<file path="config.mk">
export PLATFORM = ihp-sg13g2
export DESIGN_NAME = spram_arbiter
export DESIGN_NICKNAME = d
export VERILOG_FILES = /design/src/rtl/spram_pkg.sv /design/src/rtl/spram_rr_pick.sv /design/src/rtl/spram_arbiter.sv
export SDC_FILE = /design/constraint.sdc
export NUM_CORES = 1
export LEC_CHECK = 0
export BUFFER_PORTS_ARGS = -buffer_cell sg13g2_buf_1
export CAP_MARGIN = 0
export CORE_AREA = 25 25 88 91
export DETAILED_ROUTE_END_ITERATION = 6
export DIE_AREA = 0 0 113 116
export PLACE_DENSITY = 0.64
export SYNTH_ARGS = -nofsm -noshare
export SYNTH_HDL_FRONTEND = slang
export SYNTH_SLANG_ARGS = --single-unit
</file>
<file path="constraint.sdc">
create_clock -name clk -period 2.7 [get_ports clk]
set_clock_uncertainty 0.2 [all_clocks]
set_input_delay 0.135 -clock clk [delete_from_list [all_inputs] [get_ports clk]]
set_output_delay 0.135 -clock clk [all_outputs]
set_load 0.01 [all_outputs]
</file>
<file path="src/rtl/spram_pkg.sv">
// Shared definitions for the single-port RAM arbiter: owner encoding and
// width helpers used to size address and burst-counter fields.
package spram_pkg;

    localparam logic OWN_A = 1'b0;
    localparam logic OWN_B = 1'b1;

    function automatic int addr_width(input int depth);
        return (depth > 1) ? $clog2(depth) : 1;
    endfunction

    function automatic int cnt_width(input int burst);
        return $clog2(burst + 1);
    endfunction

endpackage

</file>
<file path="src/rtl/spram_rr_pick.sv">
// Combinational round-robin pick with a bounded burst: the owner keeps the
// grant until it has used BURST consecutive grants while the other waits.
module spram_rr_pick
    import spram_pkg::*;
#(
    parameter int BURST = 4,
    localparam int CW   = cnt_width(BURST)
) (
    input  logic          req_a,
    input  logic          req_b,
    input  logic          owner,
    input  logic [CW-1:0] cnt,
    output logic          gnt_a,
    output logic          gnt_b,
    output logic          owner_next,
    output logic [CW-1:0] cnt_next
);

    logic w_req_own;
    logic w_req_oth;

    assign w_req_own = (owner == OWN_B) ? req_b : req_a;
    assign w_req_oth = (owner == OWN_B) ? req_a : req_b;

    always_comb begin
        gnt_a      = 1'b0;
        gnt_b      = 1'b0;
        owner_next = owner;
        cnt_next   = '0;
        if (w_req_own && ((cnt < CW'(BURST)) || !w_req_oth)) begin
            if (owner == OWN_B) gnt_b = 1'b1;
            else                gnt_a = 1'b1;
            // Saturate so a lone requester stays at BURST and yields at once.
            cnt_next = (cnt >= CW'(BURST)) ? CW'(BURST) : cnt + CW'(1);
        end else if (w_req_oth) begin
            if (owner == OWN_B) gnt_a = 1'b1;
            else                gnt_b = 1'b1;
            owner_next = ~owner;
            cnt_next   = CW'(1);
        end
    end

endmodule

</file>
<file path="src/rtl/spram_arbiter.sv">
// Two-requester arbiter in front of a single-port synchronous RAM: one access
// per cycle, bounded-burst round robin, read data steered back with 1-cycle latency.
module spram_arbiter
    import spram_pkg::*;
#(
    parameter int DATA_WIDTH = 8,
    parameter int DEPTH      = 256,
    parameter int BURST      = 4,
    localparam int AW        = addr_width(DEPTH),
    localparam int CW        = cnt_width(BURST)
) (
    input  logic                  clk,
    input  logic                  rst_n,
    input  logic                  req_a,
    input  logic                  wr_a,
    input  logic [AW-1:0]         addr_a,
    input  logic [DATA_WIDTH-1:0] wdata_a,
    output logic                  gnt_a,
    output logic                  rvalid_a,
    output logic [DATA_WIDTH-1:0] rdata_a,
    input  logic                  req_b,
    input  logic                  wr_b,
    input  logic [AW-1:0]         addr_b,
    input  logic [DATA_WIDTH-1:0] wdata_b,
    output logic                  gnt_b,
    output logic                  rvalid_b,
    output logic [DATA_WIDTH-1:0] rdata_b,
    output logic                  ram_wr_en,
    output logic                  ram_rd_en,
    output logic [AW-1:0]         ram_addr,
    output logic [DATA_WIDTH-1:0] ram_din,
    input  logic [DATA_WIDTH-1:0] ram_dout
);

    logic          r_owner;
    logic [CW-1:0] r_cnt;
    logic          r_rvalid_a;
    logic          r_rvalid_b;

    logic          w_pick_a;
    logic          w_pick_b;
    logic          w_owner_next;
    logic [CW-1:0] w_cnt_next;
    logic          w_gnt_a;
    logic          w_gnt_b;

    spram_rr_pick #(
        .BURST (BURST)
    ) u_pick (
        .req_a      (req_a),
        .req_b      (req_b),
        .owner      (r_owner),
        .cnt        (r_cnt),
        .gnt_a      (w_pick_a),
        .gnt_b      (w_pick_b),
        .owner_next (w_owner_next),
        .cnt_next   (w_cnt_next)
    );

    // Grants are gated by rst_n so nothing reaches the RAM while in reset.
    assign w_gnt_a = w_pick_a & rst_n;
    assign w_gnt_b = w_pick_b & rst_n;

    assign gnt_a     = w_gnt_a;
    assign gnt_b     = w_gnt_b;
    assign ram_wr_en = (w_gnt_a & wr_a) | (w_gnt_b & wr_b);
    assign ram_rd_en = (w_gnt_a & ~wr_a) | (w_gnt_b & ~wr_b);
    assign ram_addr  = w_gnt_b ? addr_b : addr_a;
    assign ram_din   = w_gnt_b ? wdata_b : wdata_a;

    always_ff @(posedge clk or negedge rst_n) begin
        if (!rst_n) begin
            r_owner    <= OWN_A;
            r_cnt      <= '0;
            r_rvalid_a <= 1'b0;
            r_rvalid_b <= 1'b0;
        end else begin
            r_owner    <= w_owner_next;
            r_cnt      <= w_cnt_next;
            r_rvalid_a <= w_gnt_a & ~wr_a;
            r_rvalid_b <= w_gnt_b & ~wr_b;
        end
    end

    assign rvalid_a = r_rvalid_a;
    assign rvalid_b = r_rvalid_b;
    assign rdata_a  = ram_dout;
    assign rdata_b  = ram_dout;

endmodule
</file>
# After elaboration in Yosys (flattened, before gate mapping)
# Cells that the tools add are included.
[totals] output_inout_bits=38 elab_cells=36 regBits=6 in_bits=46
[classes] addsub=1 muxes=13 n_reduce_logical=4 magnitude_cmp=2 bitwise=12
[op_table] cell="8-bit 2-to-1 mux" count=2
[op_table] cell="1-bit 2-to-1 mux" count=9
[op_table] cell="1-bit AND" count=6
[op_table] cell="3-bit 2-to-1 mux" count=2
[op_table] cell="1-bit inverter" count=4
[op_table] cell="3-bit by 1-bit adder with 3-bit output, second input constant" count=1
[op_table] cell="3-bit greater-or-equal comparator, second input constant" count=1
[op_table] cell="3-bit < comparator, second input constant" count=1
[op_table] cell="1-bit OR" count=2
[op_table] cell="2-bit AND reduction" count=1
[op_table] cell="1-bit logical AND" count=1
[op_table] cell="1-bit zero test" count=1
[op_table] cell="1-bit logical OR" count=1

# Depth between registers and ports, before layout
# Gate-level depths: netlist of run 1.
[logic_depth] ltp_word=8 depth_mapped=5 depth_no_buf=3

# Cells and area by module
# A second synthesis of run 1 with hierarchy kept.
[unflattened] hier_cells=73 area_unflattened_um2=1059.5
[modules_own_cells] module="spram_arbiter" seq_area_each_um2=293.9 area_each_um2=829.1 instances=1 cells_per_inst=50
[modules_own_cells] module="spram_rr_pick" seq_area_each_um2=0.0 area_each_um2=230.4 instances=1 cells_per_inst=23

# Worst setup path after synthesis of run 1
# Ideal clock, no wire load.
[synth_path] path_kind="reg-to-output" from="register r_owner" to="output ram_addr[0]" required_ns=2.365 setup_slack_ns=1.622 arrival_ns=0.743 stages_incl_launch_ff=5 path_buffers=1 cell_sequence="dfrbpq_1 -> xnor2_1 -> a21oi_2 -> buf_8 -> mux2_1"
[synth_between] elab_chain_cells=7 elab_cells_between_ends=11 classes_between="mux: 7; bitwise: 1; reduce/logical: 3"
[synth_lines] item="start, declared" line_no="spram_arbiter.sv:35" source="logic r_owner;"
[synth_lines] item="start signal, assigned" line_no="spram_arbiter.sv:78" source="r_owner <= w_owner_next;"
[synth_lines] item="1-bit 2-to-1 mux" line_no="spram_rr_pick.sv:23" source="assign w_req_oth = (owner == OWN_B) ? req_a : req_b;"
[synth_lines] item="1-bit zero test" line_no="spram_rr_pick.sv:30" source="if (w_req_own && ((cnt < CW'(BURST)) || !w_req_oth)) begin"
[synth_lines] item="1-bit logical OR" line_no="spram_rr_pick.sv:30"
[synth_lines] item="1-bit logical AND" line_no="spram_rr_pick.sv:30"
[synth_lines] item="1-bit 2-to-1 mux *" line_no="spram_rr_pick.sv:30"
[synth_lines] item="1-bit AND *" line_no="spram_arbiter.sv:62" source="assign w_gnt_b = w_pick_b & rst_n;"
[synth_lines] item="8-bit 2-to-1 mux *" line_no="spram_arbiter.sv:68" source="assign ram_addr = w_gnt_b ? addr_b : addr_a;"
[synth_lines] item="end, declared" line_no="spram_arbiter.sv:30" source="output logic [AW-1:0] ram_addr,"
# Mark *: on every way between the ends. The rest lies on a longest branch, timed or not.

# Worst setup path in the final report of run 1
[layout_path] from="input rst_n" to="output ram_din[3]"
[layout_between] elab_chain_cells=2
[layout_lines] item="start, declared" line_no="spram_arbiter.sv:13" source="input logic rst_n,"
[layout_lines] item="1-bit AND" line_no="spram_arbiter.sv:62"
[layout_lines] item="8-bit 2-to-1 mux" line_no="spram_arbiter.sv:69" source="assign ram_din = w_gnt_b ? wdata_b : wdata_a;"
[layout_lines] item="end, declared" line_no="spram_arbiter.sv:31" source="output logic [DATA_WIDTH-1:0] ram_din,"
# No other way between the ends.

==> run summary, run 1 <==
RUN STATUS
-------------------------------------------------------------------------------------------------
Status                                                                                  completed

FLOORPLANNING
-------------------------------------------------------------------------------------------------
Die boundary width                                                                         113 um
Io pins                                                                                        84
Number of core rows                                                                            17
Area enclosed by the die boundary                                                     0.0131 mm^2
Chip Height                                                                                116 um
Initial cell density of the core                                                            0.271
Number of well taps                                                                             0
Core ar.                                                                             0.00401 mm^2

GRT
-------------------------------------------------------------------------------------------------
Pin count of the biggest net entering global routing                                            9
Metal2 Usage GRT                                                                           0.0844
Most heavily used metal layer in global routing                                            Metal2
Wire length of the first global-routing pass                                              5100 um
Vias in the first global route                                                                647
Metal3 usage in global routing                                                             0.0666
Overall fraction of global-route tracks in use                                             0.0375
Metal4 capacity usage during global routing                                              0.000352
Residual overflow from global routing                                                           0
Initial antenna violation count                                                                 0

WORST SETUP PATH
-------------------------------------------------------------------------------------------------
Endpoint type of the worst setup path                                                  output pin
Cell family contributing the most delay on the critical path                         buffers and inverters
Endpoint of the worst-slack reg-to-reg timing path                                       rvalid_b
Critical register-to-register path startpoint                                             r_owner
Crit-path most repeated cell                                                                buf_1
Crit path buf inv count                                                                         4
Data required time of the critical path                                                   2370 ps
Start point of the critical path                                                            rst_n
CP max FO                                                                                       8
Slowest cell on the critical path                                                    dlygate4sd3_1
Critical path start-end classification                                               primary input to output pin
Cells along the critical path                                                        dlygate4sd3_1 > buf_1 > nand2_1 > a21oi_2 > buf_1 > mux2_1 > buf_1
CP peak stage delay                                                                        340 ps
Number of cells traversed by the worst register-to-register path                                3
Worst Setup Start Kind                                                               primary input
Critical Path AT                                                                          1340 ps
R2R Setup Slk                                                                             1730 ps

PWR
-------------------------------------------------------------------------------------------------
Clock network fraction of total power                                                       0.113
Part of the power in registers                                                              0.485
Power density cells                                                                   255 mW/mm^2
Peak supply drop                                                                        0.00265 V
Combinational share of power                                                                0.402
Switching power of the nets                                                            0.000107 W
Final Total Pwr                                                                        0.000364 W
Leakage power of the design                                                                166 nW
Cell-internal power                                                                    0.000257 W
Switching part of the total                                                                 0.294

CLOCK NETWORK
-------------------------------------------------------------------------------------------------
CTS tree                                                                                    built
H-Tree Depth                                                                                    1
Clock tree buffer depth                                                                         2
Buffer count from post-CTS setup fixing                                                         0
CTS sink cnt                                                                                    6
CTS Buf Count                                                                                   3
Clock-pin slew on the worst setup and hold paths                                            40 ps
Clock latency reported for the late side of the worst-skew pair                            140 ps
Master cell of the clock root buffer                                                        buf_2

FINAL LAYOUT
-------------------------------------------------------------------------------------------------
Proportion of layout cells with a drive suffix above 1                                     0.0325
Final standard cell utilization of the core                                                 0.356
Area used by multi-input combinational logic                                             582 um^2
Number of filler instances in the final layout                                                274
Post-layout nets                                                                              171
Number of diodes added for antenna fixing                                                       0
Layout overhead on the synthesized area                                                     31.2%
Area occupied by registers                                                               294 um^2
Final std cells w/o fill                                                                      123

STA
-------------------------------------------------------------------------------------------------
Final min period                                                                          1680 ps
Final Slew Violations                                                                           0
Pin slew with the least headroom to its limit                                              213 ps
TNS Setup                                                                                    0 ps
Max frequency                                                                             596 MHz
Final count of hold timing violations                                                           0
Final clock period utilization by the worst path                                            0.621
Unrepaired setup endpoints after global routing                                                no
Max-fanout violation count                                                                      0
Headroom to the max-slew limit                                                              0.915
Final critical-path setup slack                                                           1020 ps
Final number of setup-violating endpoints                                                       0

WORST HOLD PATH
-------------------------------------------------------------------------------------------------
Hold path start                                                                             req_b
Hold crit path type                                                                  primary input to flop
Worst hold endpoint                                                                      r_cnt[0]
Hold Path Depth                                                                                 3

DRT
-------------------------------------------------------------------------------------------------
Number of vias per cell after detailed routing                                               5.24
WL per Instance                                                                           30.1 um
DRC violations left                                                                             0
First-pass iteration count of the detailed router                                               3
Number of routed nets with antenna violations                                                   0
Vias                                                                                          645
Post-detailed-routing wire length                                                         3700 um
Violation count after the first detailed-routing iteration                                     54

LOGIC SYNTHESIS
-------------------------------------------------------------------------------------------------
Combined area of all synthesized cells                                               0.00109 mm^2
Sequential element share of the synthesized area                                            0.270
Post-synthesis net count                                                                      119
#FFs+latches synth                                                                              6
Yosys warnings                                                                                  1
Post-Syn Instances                                                                             73
Synthesized area per cell                                                               14.9 um^2
Number of distinct library cell variants in the gate-level netlist after synthesis             20

FLOW RUN
-------------------------------------------------------------------------------------------------
Number of maximum-capacitance constraint violations                                             0

PLACED DESIGN
-------------------------------------------------------------------------------------------------
Count of buffers from port buffering                                                           59
Placed Cells incl. Taps                                                                       117
Worst setup slack after placement                                                         1300 ps
Post-DP HPWL                                                                              3340 um
Final weighted congestion in routability-driven placement                                   0.636

==> per-layer routing <==
layer | vias up | wire (um)
Metal5 | - | 0
Metal4 | 0 | 6
Metal3 | 6 | 1830
Metal2 | 302 | 1870
Metal1 | 337 | -
==> per-stage QoR <==
step | area (um^2) | hold slack (ps)
floorplan | 1090 | 32.0
global placement | 1350 | 70.1
detailed placement | 1350 | 70.1
CTS | 1430 | 37.7
global route | 1430 | 51.4
finish | 1430 | 42.5
==> repair_timing <==
item / in CTS / in global routing
gates resized for setup: 0 / 0
endpoints found under the hold margin: 2 / 0
hold buffers: 3 / 0
==> logic make-up after synthesis <==
logic type                count (synthesis)  synth area share
buffers and inverters                    22             0.195
muxes                                    16             0.267
and+or+nand+nor                          14             0.117
AOI/OAI and AO/OA                        12             0.112
DFF                                       6             0.270
xor gates and xnor gates                  3            0.0400
==> cells in the mapped netlist <==
cell type | n | share of area
a21oi_2 | 1 | 0.013
a21o_1 | 2 | 0.023
xnor2_1 | 2 | 0.027
buf_8 | 3 | 0.065
nand2b_1 | 2 | 0.017
o21ai_1 | 2 | 0.017
nand2_1 | 2 | 0.013
inv_1 | 2 | 0.010
nor2b_1 | 1 | 0.0083
a21oi_1 | 7 | 0.058
xor2_1 | 1 | 0.013
mux2_1 | 16 | 0.27
nor2_1 | 2 | 0.013
nor3_1 | 1 | 0.0083
buf_1 | 16 | 0.11
nand3_1 | 2 | 0.017
dfrbpq_1 | 6 | 0.27
and2_1 | 2 | 0.017
nand3b_1 | 2 | 0.023
buf_4 | 1 | 0.013
==> final cells by class <==
class / instances / area share
clock buffer: 3 / 0.0191
sequential: 6 / 0.206
inverter: 2 / 0.00762
multi-input combinational: 45 / 0.408
timing repair buffer: 67 / 0.360
==> power by group through the flow <==
| stage | clock network, W | registers [W] | logic [W] |
|---|---|---|---|
| 2_1_floorplan | 0 | 0.000175 | 0.000114 |
| 6_report | 0.0000412 | 0.000177 | 0.000147 |
| 3_3_place_gp | 0 | 0.000177 | 0.000143 |
| 4_1_cts | 0.0000423 | 0.000177 | 0.000147 |
| 3_5_place_dp | 0 | 0.000178 | 0.000144 |
| 5_1_grt | 0.0000485 | 0.000180 | 0.000161 |
==> worst max-delay path by stage <==
stage	cells past startpoint	to	slack, ps
3_3_place_gp	5	ram_din[7]	1340
3_5_place_dp	5	ram_din[7]	1300
4_1_cts	7	ram_din[7]	1020
2_1_floorplan	4	ram_addr[0]	1620
6_report	7	ram_din[3]	1020
5_1_grt	7	ram_din[2]	930
==> flip-flops by register name, summed over array words and instances, names as in the netlist <==
signal	flops
r_cnt	3
rvalid_a	1
r_owner	1
rvalid_b	1
==> worst register-to-register path, stage by stage (launching register included) <==
cell,delay (ps)
dfrbpq_1,250
xnor2_1,130
a21oi_2,150
and2_1,120
==> cell usage in the layout, fill, tap and decap left out <==
master	netlist	final
a21oi_1	7	7
xnor2_1	2	2
nor2_1	2	2
o21ai_1	2	2
nand2b_1	2	2
buf_2	0	3
xor2_1	1	1
and2_1	2	2
buf_1	16	64
mux2_1	16	16
a21oi_2	1	1
nor2b_1	1	1
nand2_1	2	2
nand3_1	2	2
inv_1	2	2
dfrbpq_1	6	6
nand3b_1	2	2
a21o_1	2	2
dlygate4sd3_1	0	3
nor3_1	1	1
Power figures use the tool's default switching activity.
==> inputs of run 2 (changes only) <==
--- a/config.mk
+++ b/config.mk
@@ -5,12 +5,13 @@
 export SDC_FILE = /design/constraint.sdc
 export NUM_CORES = 1
 export LEC_CHECK = 0
+export ABC_AREA = 1
 export BUFFER_PORTS_ARGS = -buffer_cell sg13g2_buf_1
 export CAP_MARGIN = 0
 export CORE_AREA = 25 25 88 91
 export DETAILED_ROUTE_END_ITERATION = 6
 export DIE_AREA = 0 0 113 116
-export PLACE_DENSITY = 0.64
+export PLACE_DENSITY = 0.67
 export SYNTH_ARGS = -nofsm -noshare
 export SYNTH_HDL_FRONTEND = slang
 export SYNTH_SLANG_ARGS = --single-unit
==> constraint.sdc (replaced) <==
create_clock -name clk -period 1.6 [get_ports clk]
set_clock_uncertainty 0.2 [all_clocks]
set_input_delay 0.08 -clock clk [delete_from_list [all_inputs] [get_ports clk]]
set_output_delay 0.08 -clock clk [all_outputs]
set_load 0.01 [all_outputs]
==> run summary, run 2 <==
DRT
-------------------------------------------------------------------------------------------------
WL per Instance                                                                           24.6 um
Total length of routed Metal4 wires                                                         44 um
Metal3 routed wirelength                                                                  1930 um
DRC violations left                                                                             0
First-pass iteration count of the detailed router                                               4
Number of vias per cell after detailed routing                                               4.59
Number of routed nets with antenna violations                                                   0
Top routing layer in use                                                                   Metal4
Post-detailed-routing wire length                                                         4310 um
Vias                                                                                          804
Violation count after the first detailed-routing iteration                                     36
Wl on Metal2                                                                              2340 um

WORST SETUP PATH
-------------------------------------------------------------------------------------------------
CP max FO                                                                                       8
Slowest cell on the critical path                                                        dfrbpq_2
R2R Setup Slk                                                                              190 ps
CP peak stage delay                                                                        210 ps
Critical path depth                                                                            10
Data required time of the critical path                                                   1320 ps
Critical Path AT                                                                          1210 ps
Cells along the critical path                                                        inv_2 > nand2_2 > nand2_2 > nand2_2 > a21oi_2 > nand2_2 > buf_2 > nand2_1 > nand2_1 > buf_1
Worst Setup Start Kind                                                                       flop
Crit-path most repeated cell                                                              nand2_2
Cell family contributing the most delay on the critical path                         simple AND/OR/NAND/NOR gates
Critical path start-end classification                                               flop to output pin
Endpoint type of the worst setup path                                                  output pin
Crit path buf inv count                                                                         3
Number of cells traversed by the worst register-to-register path                               10

FINAL LAYOUT
-------------------------------------------------------------------------------------------------
Register with the highest flop count                                                        r_cnt
Post-layout nets                                                                              223
Post-route cell area                                                                 0.00176 mm^2
Number of flip-flops under the largest register name                                            3
Leading cell type in the layout, fill and taps excluded                                     buf_1
Layout overhead on the synthesized area                                                     48.9%
Commonest non-fill, non-tap cells in the layout                                      buf_1, nand2_1, nand3_1
Final std cells w/o fill                                                                      175
Number of diodes added for antenna fixing                                                       0
Proportion of layout cells with a drive suffix above 1                                      0.154

GRT
-------------------------------------------------------------------------------------------------
Pin count of the biggest net entering global routing                                            9
Overall fraction of global-route tracks in use                                             0.0448
Residual overflow from global routing                                                           0
Vias in the first global route                                                                806
Initial antenna violation count                                                                 0
Wire length of the first global-routing pass                                              6110 um

FLOORPLANNING
-------------------------------------------------------------------------------------------------
Die boundary width                                                                         113 um
Number of core rows                                                                            17
Io pins                                                                                        84
Core ar.                                                                             0.00401 mm^2
Initial cell density of the core                                                            0.295
Chip Height                                                                                116 um
Number of well taps                                                                             0
Area enclosed by the die boundary                                                     0.0131 mm^2

CLOCK NETWORK
-------------------------------------------------------------------------------------------------
H-Tree Depth                                                                                    1
CTS tree                                                                                    built
Clock tree buffer depth                                                                         2
Clock-pin slew on the worst setup and hold paths                                            30 ps
CTS Buf Count                                                                                   3
Clock latency reported for the late side of the worst-skew pair                            140 ps
CTS sink cnt                                                                                    6
Master cell of the clock root buffer                                                        buf_2

STA
-------------------------------------------------------------------------------------------------
TNS Setup                                                                                    0 ps
Final Slew Violations                                                                           0
Final number of setup-violating endpoints                                                       0
Max frequency                                                                             670 MHz
Final min period                                                                          1490 ps
Headroom to the max-slew limit                                                              0.937
Max-fanout violation count                                                                      0
Final count of hold timing violations                                                           0
Final clock period utilization by the worst path                                            0.933
Pin slew with the least headroom to its limit                                              157 ps
Unrepaired setup endpoints after global routing                                                no

PWR
-------------------------------------------------------------------------------------------------
Switching part of the total                                                                 0.397
Cell-internal power                                                                    0.000514 W
Peak supply drop                                                                        0.00299 V
Combinational share of power                                                                0.571
Part of the power in registers                                                              0.351
Clock network fraction of total power                                                       0.078
Switching power of the nets                                                            0.000339 W
Power density cells                                                                   484 mW/mm^2
Leakage power of the design                                                                150 nW

LOGIC SYNTHESIS
-------------------------------------------------------------------------------------------------
Yosys warnings                                                                                  1
Post-Syn Instances                                                                            112
Most used flip-flop cell after synthesis                                                 dfrbpq_1
Number of distinct library cell variants in the gate-level netlist after synthesis             18
#FFs+latches synth                                                                              6
Cell type with the largest total area after synthesis                                    dfrbpq_1
Most numerous cell in the Yosys netlist                                                   nand2_1
Synthesized area per cell                                                               10.6 um^2
Combined area of all synthesized cells                                               0.00118 mm^2
List of most frequent post-synthesis cells                                           nand2_1, nand3_1, buf_1
Sequential element share of the synthesized area                                            0.248
Synth top area share                                                                        0.248
Post-synthesis net count                                                                      158
Ranking of synthesized cells by area                                                 dfrbpq_1, nand2_1, nand3_1

RUN STATUS
-------------------------------------------------------------------------------------------------
Status                                                                                  completed

PLACED DESIGN
-------------------------------------------------------------------------------------------------
Placed Cells incl. Taps                                                                       160
Total cell area at the placement stage                                               0.00153 mm^2
Final weighted congestion in routability-driven placement                                   0.597
Count of buffers from port buffering                                                           59
Post-DP HPWL                                                                              3510 um

WORST HOLD PATH
-------------------------------------------------------------------------------------------------
Hold Path Depth                                                                                 5
Hold crit path type                                                                  primary input to flop

FLOW RUN
-------------------------------------------------------------------------------------------------
Number of maximum-capacitance constraint violations                                             0

-- run 2: cell count changes in the layout (fill, tap and decap cells not counted), sizes merged, moves of 2 or more --
| cell | before | now |
|---|---|---|
| a21o | 2 | 0 |
| a21oi | 8 | 2 |
| and2 | 2 | 0 |
| buf | 67 | 71 |
| dlygate4sd3 | 3 | 11 |
| inv | 2 | 10 |
| mux2 | 16 | 0 |
| nand2 | 2 | 47 |
| nand2b | 2 | 0 |
| nand3 | 2 | 19 |
-- run 2: power by group through the flow --
stage	clock network [W]	registers (W)	logic, W
final	0.0000668	0.000300	0.000487
after global routing	0.0000763	0.000305	0.000542
after CTS	0.0000683	0.000297	0.000481
after detailed placement	0	0.000299	0.000445
after floorplan	0	0.000295	0.000297
after global placement	0	0.000296	0.000439
-- run 2: layer usage --
metal | track usage | vias to the layer above
Metal3 | 0.0719 | 8
Metal1 | - | 464
Metal2 | 0.111 | 332
Metal4 | 0 | 0
Metal5 | 0 | -
-- run 2: what timing repair did --
action | CTS | global route
endpoints found under the setup margin | 8 | 8
hold buffers | 11 | 0
endpoints found under the hold margin | 18 | 0
gates resized for setup | 1 | 4
setup buffers | 1 | 0
-- run 2: worst paths after layout --
path | startpoint | endpoint
min in group asynchronous | rst_n | rvalid_a
max | r_owner | ram_din[6]
max in group asynchronous | rst_n | r_cnt[0]
max reg2reg | r_owner | rvalid_a
min reg2reg | r_cnt[1] | r_cnt[1]
min | req_a | r_cnt[0]
-- run 2: area by class of cell --
| class | instances | area, um^2 |
|---|---|---|
| Inverter | 10 | 56.2 |
| Fill cell | 260 | 2250 |
| Timing Repair Buffer | 79 | 702 |
| Multi-Input combinational cell | 77 | 682 |
| Clock buffer | 3 | 27.2 |
| Sequential cell | 6 | 296 |
-- run 2: worst min-delay path, stage by stage --
cell and delay (ps):
buf_1 70, nand2_2 40, nand2_2 60, nand2_1 60
o21ai_1 40
-- run 2: through the flow --
stage | worst slack [ps] | hold WS [ps] | total power [W] | utilization
after floorplan | 346 | -23.0 | 0.000592 | -
after global placement | 173 | -39.9 | 0.000735 | 0.383
after detailed placement | 91.5 | -39.9 | 0.000744 | 0.383
after CTS | 59.8 | 53.0 | 0.000847 | 0.437
after global routing | 6.19 | 68.9 | 0.000924 | 0.440
final | 108 | 53.7 | 0.000854 | 0.440
-- run 2: cells by family (layout without fill, tap and decap cells) --
family	count (synthesis)	in the layout	synth area share
and+or+nand+nor	72	72	0.525
DFF	6	6	0.248
buffers and inverters	29	92	0.179
xor gates and xnor gates	1	1	0.0123
AOI/OAI and AO/OA	4	4	0.0352
==> inputs of run 3 (changes only) <==
--- a/config.mk
+++ b/config.mk
@@ -5,13 +5,13 @@
 export SDC_FILE = /design/constraint.sdc
 export NUM_CORES = 1
 export LEC_CHECK = 0
-export ABC_AREA = 1
 export BUFFER_PORTS_ARGS = -buffer_cell sg13g2_buf_1
 export CAP_MARGIN = 0
 export CORE_AREA = 25 25 88 91
 export DETAILED_ROUTE_END_ITERATION = 6
 export DIE_AREA = 0 0 113 116
 export PLACE_DENSITY = 0.67
+export SLEW_MARGIN = 10
 export SYNTH_ARGS = -nofsm -noshare
 export SYNTH_HDL_FRONTEND = slang
 export SYNTH_SLANG_ARGS = --single-unit
==> constraint.sdc (replaced) <==
create_clock -name clk -period 1.24 [get_ports clk]
set_clock_uncertainty 0.2 [all_clocks]
set_input_delay 0.062 -clock clk [delete_from_list [all_inputs] [get_ports clk]]
set_output_delay 0.062 -clock clk [all_outputs]
set_load 0.01 [all_outputs]
==> run summary, run 3 (synthesized netlist as in run 1, its figures left out) <==
FINAL LAYOUT
------------------------------------------------------------------------------
Leading cell type in the layout, fill and taps excluded                  buf_1
Proportion of layout cells with a drive suffix above 1                   0.180
Number of flip-flops under the largest register name                         3
Register with the highest flop count                                     r_cnt
Commonest non-fill, non-tap cells in the layout                   buf_1, buf_2, mux2_1
Final std cells w/o fill                                                   139
Post-layout nets                                                           187
Layout overhead on the synthesized area                                  56.5%
Number of diodes added for antenna fixing                                    0
Number of filler instances in the final layout                             268

FLOORPLANNING
------------------------------------------------------------------------------
Chip Height                                                             116 um
Die boundary width                                                      113 um
Number of core rows                                                         17
Area enclosed by the die boundary                                  0.0131 mm^2
Initial cell density of the core                                         0.271
Number of well taps                                                          0
Io pins                                                                     84
Core ar.                                                          0.00401 mm^2

CLOCK NETWORK
------------------------------------------------------------------------------
CTS sink cnt                                                                 6
H-Tree Depth                                                                 1
CTS Buf Count                                                                3
Master cell of the clock root buffer                                     buf_2
Clock latency reported for the late side of the worst-skew pair         140 ps
CTS tree                                                                 built
Clock tree buffer depth                                                      2
Clock-pin slew on the worst setup and hold paths                         40 ps

WORST SETUP PATH
------------------------------------------------------------------------------
Worst Setup Start Kind                                                    flop
CP max FO                                                                    5
Endpoint type of the worst setup path                               output pin
Data required time of the critical path                                 980 ps
Critical Path AT                                                       1000 ps
Critical path start-end classification                            flop to output pin

FLOW RUN
------------------------------------------------------------------------------
Number of maximum-capacitance constraint violations                          0

DRT
------------------------------------------------------------------------------
First-pass iteration count of the detailed router                            4
Metal3 routed wirelength                                               1890 um
Top routing layer in use                                                Metal4
Number of vias per cell after detailed routing                            4.96
Vias                                                                       689
WL per Instance                                                        29.9 um
Violation count after the first detailed-routing iteration                  32
DRC violations left                                                          0
Number of routed nets with antenna violations                                0
Post-detailed-routing wire length                                      4150 um
Wl on Metal2                                                           2200 um
Total length of routed Metal4 wires                                      62 um

PWR
------------------------------------------------------------------------------
Peak supply drop                                                     0.00452 V
Final Total Pwr                                                     0.000897 W
Leakage power of the design                                             154 nW
Power density cells                                                527 mW/mm^2

STA
------------------------------------------------------------------------------
Headroom to the max-slew limit                                           0.927
Final critical-path setup slack                                       -20.5 ps
Max-fanout violation count                                                   0
Final number of setup-violating endpoints                                   16
Final min period                                                       1260 ps
Max frequency                                                          793 MHz
Final Slew Violations                                                        0
Final clock period utilization by the worst path                          1.02
Final count of hold timing violations                                        0
Unrepaired setup endpoints after global routing                            yes
Pin slew with the least headroom to its limit                           184 ps

GRT
------------------------------------------------------------------------------
Vias in the first global route                                             747
Residual overflow from global routing                                        0
Overall fraction of global-route tracks in use                          0.0414
Wire length of the first global-routing pass                           5680 um
Initial antenna violation count                                              0
Pin count of the biggest net entering global routing                         9

PLACED DESIGN
------------------------------------------------------------------------------
Post-DP HPWL                                                           3350 um
Placed Cells incl. Taps                                                    120
Count of buffers from port buffering                                        59
Final weighted congestion in routability-driven placement                0.634

WORST HOLD PATH
------------------------------------------------------------------------------
Hold crit path type                                               primary input to flop

RUN STATUS
------------------------------------------------------------------------------
Status                                                            complete, but fails checks
Violations in the final reports                                   negative setup slack

-- run 3: power by group --
group / total [W] / internal (W) / switching, W
registers: 0.000372 / 0.000347 / 0.0000251
clock network: 0.0000901 / 0.0000474 / 0.0000426
logic: 0.000435 / 0.000237 / 0.000198
total: 0.000897 / 0.000632 / 0.000265
-- run 3: worst max-delay path, cell delays in order, from the launching register on --
cell and delay, ps:
dfrbpq_2 190, xnor2_1 120, a21oi_2 160, buf_2 140, mux2_1 160, buf_2 90
-- run 3: final timing paths --
kind                       startpoint     endpoint  slack [ps]  depth (start not counted)
max                          r_cnt[2]  ram_addr[0]         -20                          5
min reg2reg                  r_cnt[1]     r_cnt[1]         130                          2
min                             req_b     rvalid_b          10                          4
min in group asynchronous       rst_n     r_cnt[2]         140                          2
max in group asynchronous       rst_n     rvalid_b         680                          2
max reg2reg                   r_owner     rvalid_a         310                          3
-- run 3: layer usage --
metal   vias to the layer above  track usage
Metal5                        -            0
Metal4                        0            0
Metal3                        4       0.0666
Metal2                      314        0.102
Metal1                      371            -
-- run 3: layout make-up --
cell class,instances,area [um^2],share of cell area
Clock buffer,3,27.2,0.0160
Inverter,2,10.9,0.00639
Multi-Input combinational cell,45,588,0.345
Sequential cell,6,296,0.174
Timing Repair Buffer,83,782,0.459
-- run 3: per-stage QoR --
stage / cell area (um^2) / setup WS [ps] / utilization / setup TNS [ps] / hold slack [ps]
after floorplan: 1090 / 235 / - / 0 / -41.0
final: 1700 / -20.5 / 0.425 / -102 / 10.4
after global routing: 1700 / -100 / 0.425 / -1370 / 32.7
after detailed placement: 1380 / 106 / 0.343 / 0 / -75.9
after global placement: 1380 / 145 / 0.343 / 0 / -75.9
after CTS: 1690 / -25.7 / 0.422 / -158 / 13.3
-- run 3: repair_timing --
item                                    4_1_cts  5_1_grt
hold buffers                                 13        0
cloned                                        0        0
resized for setup                            22        2
pin swaps                                     2        1
hold endpoints to repair                     20        0
setup buffers                                 2        1
endpoints found under the setup margin       17       18
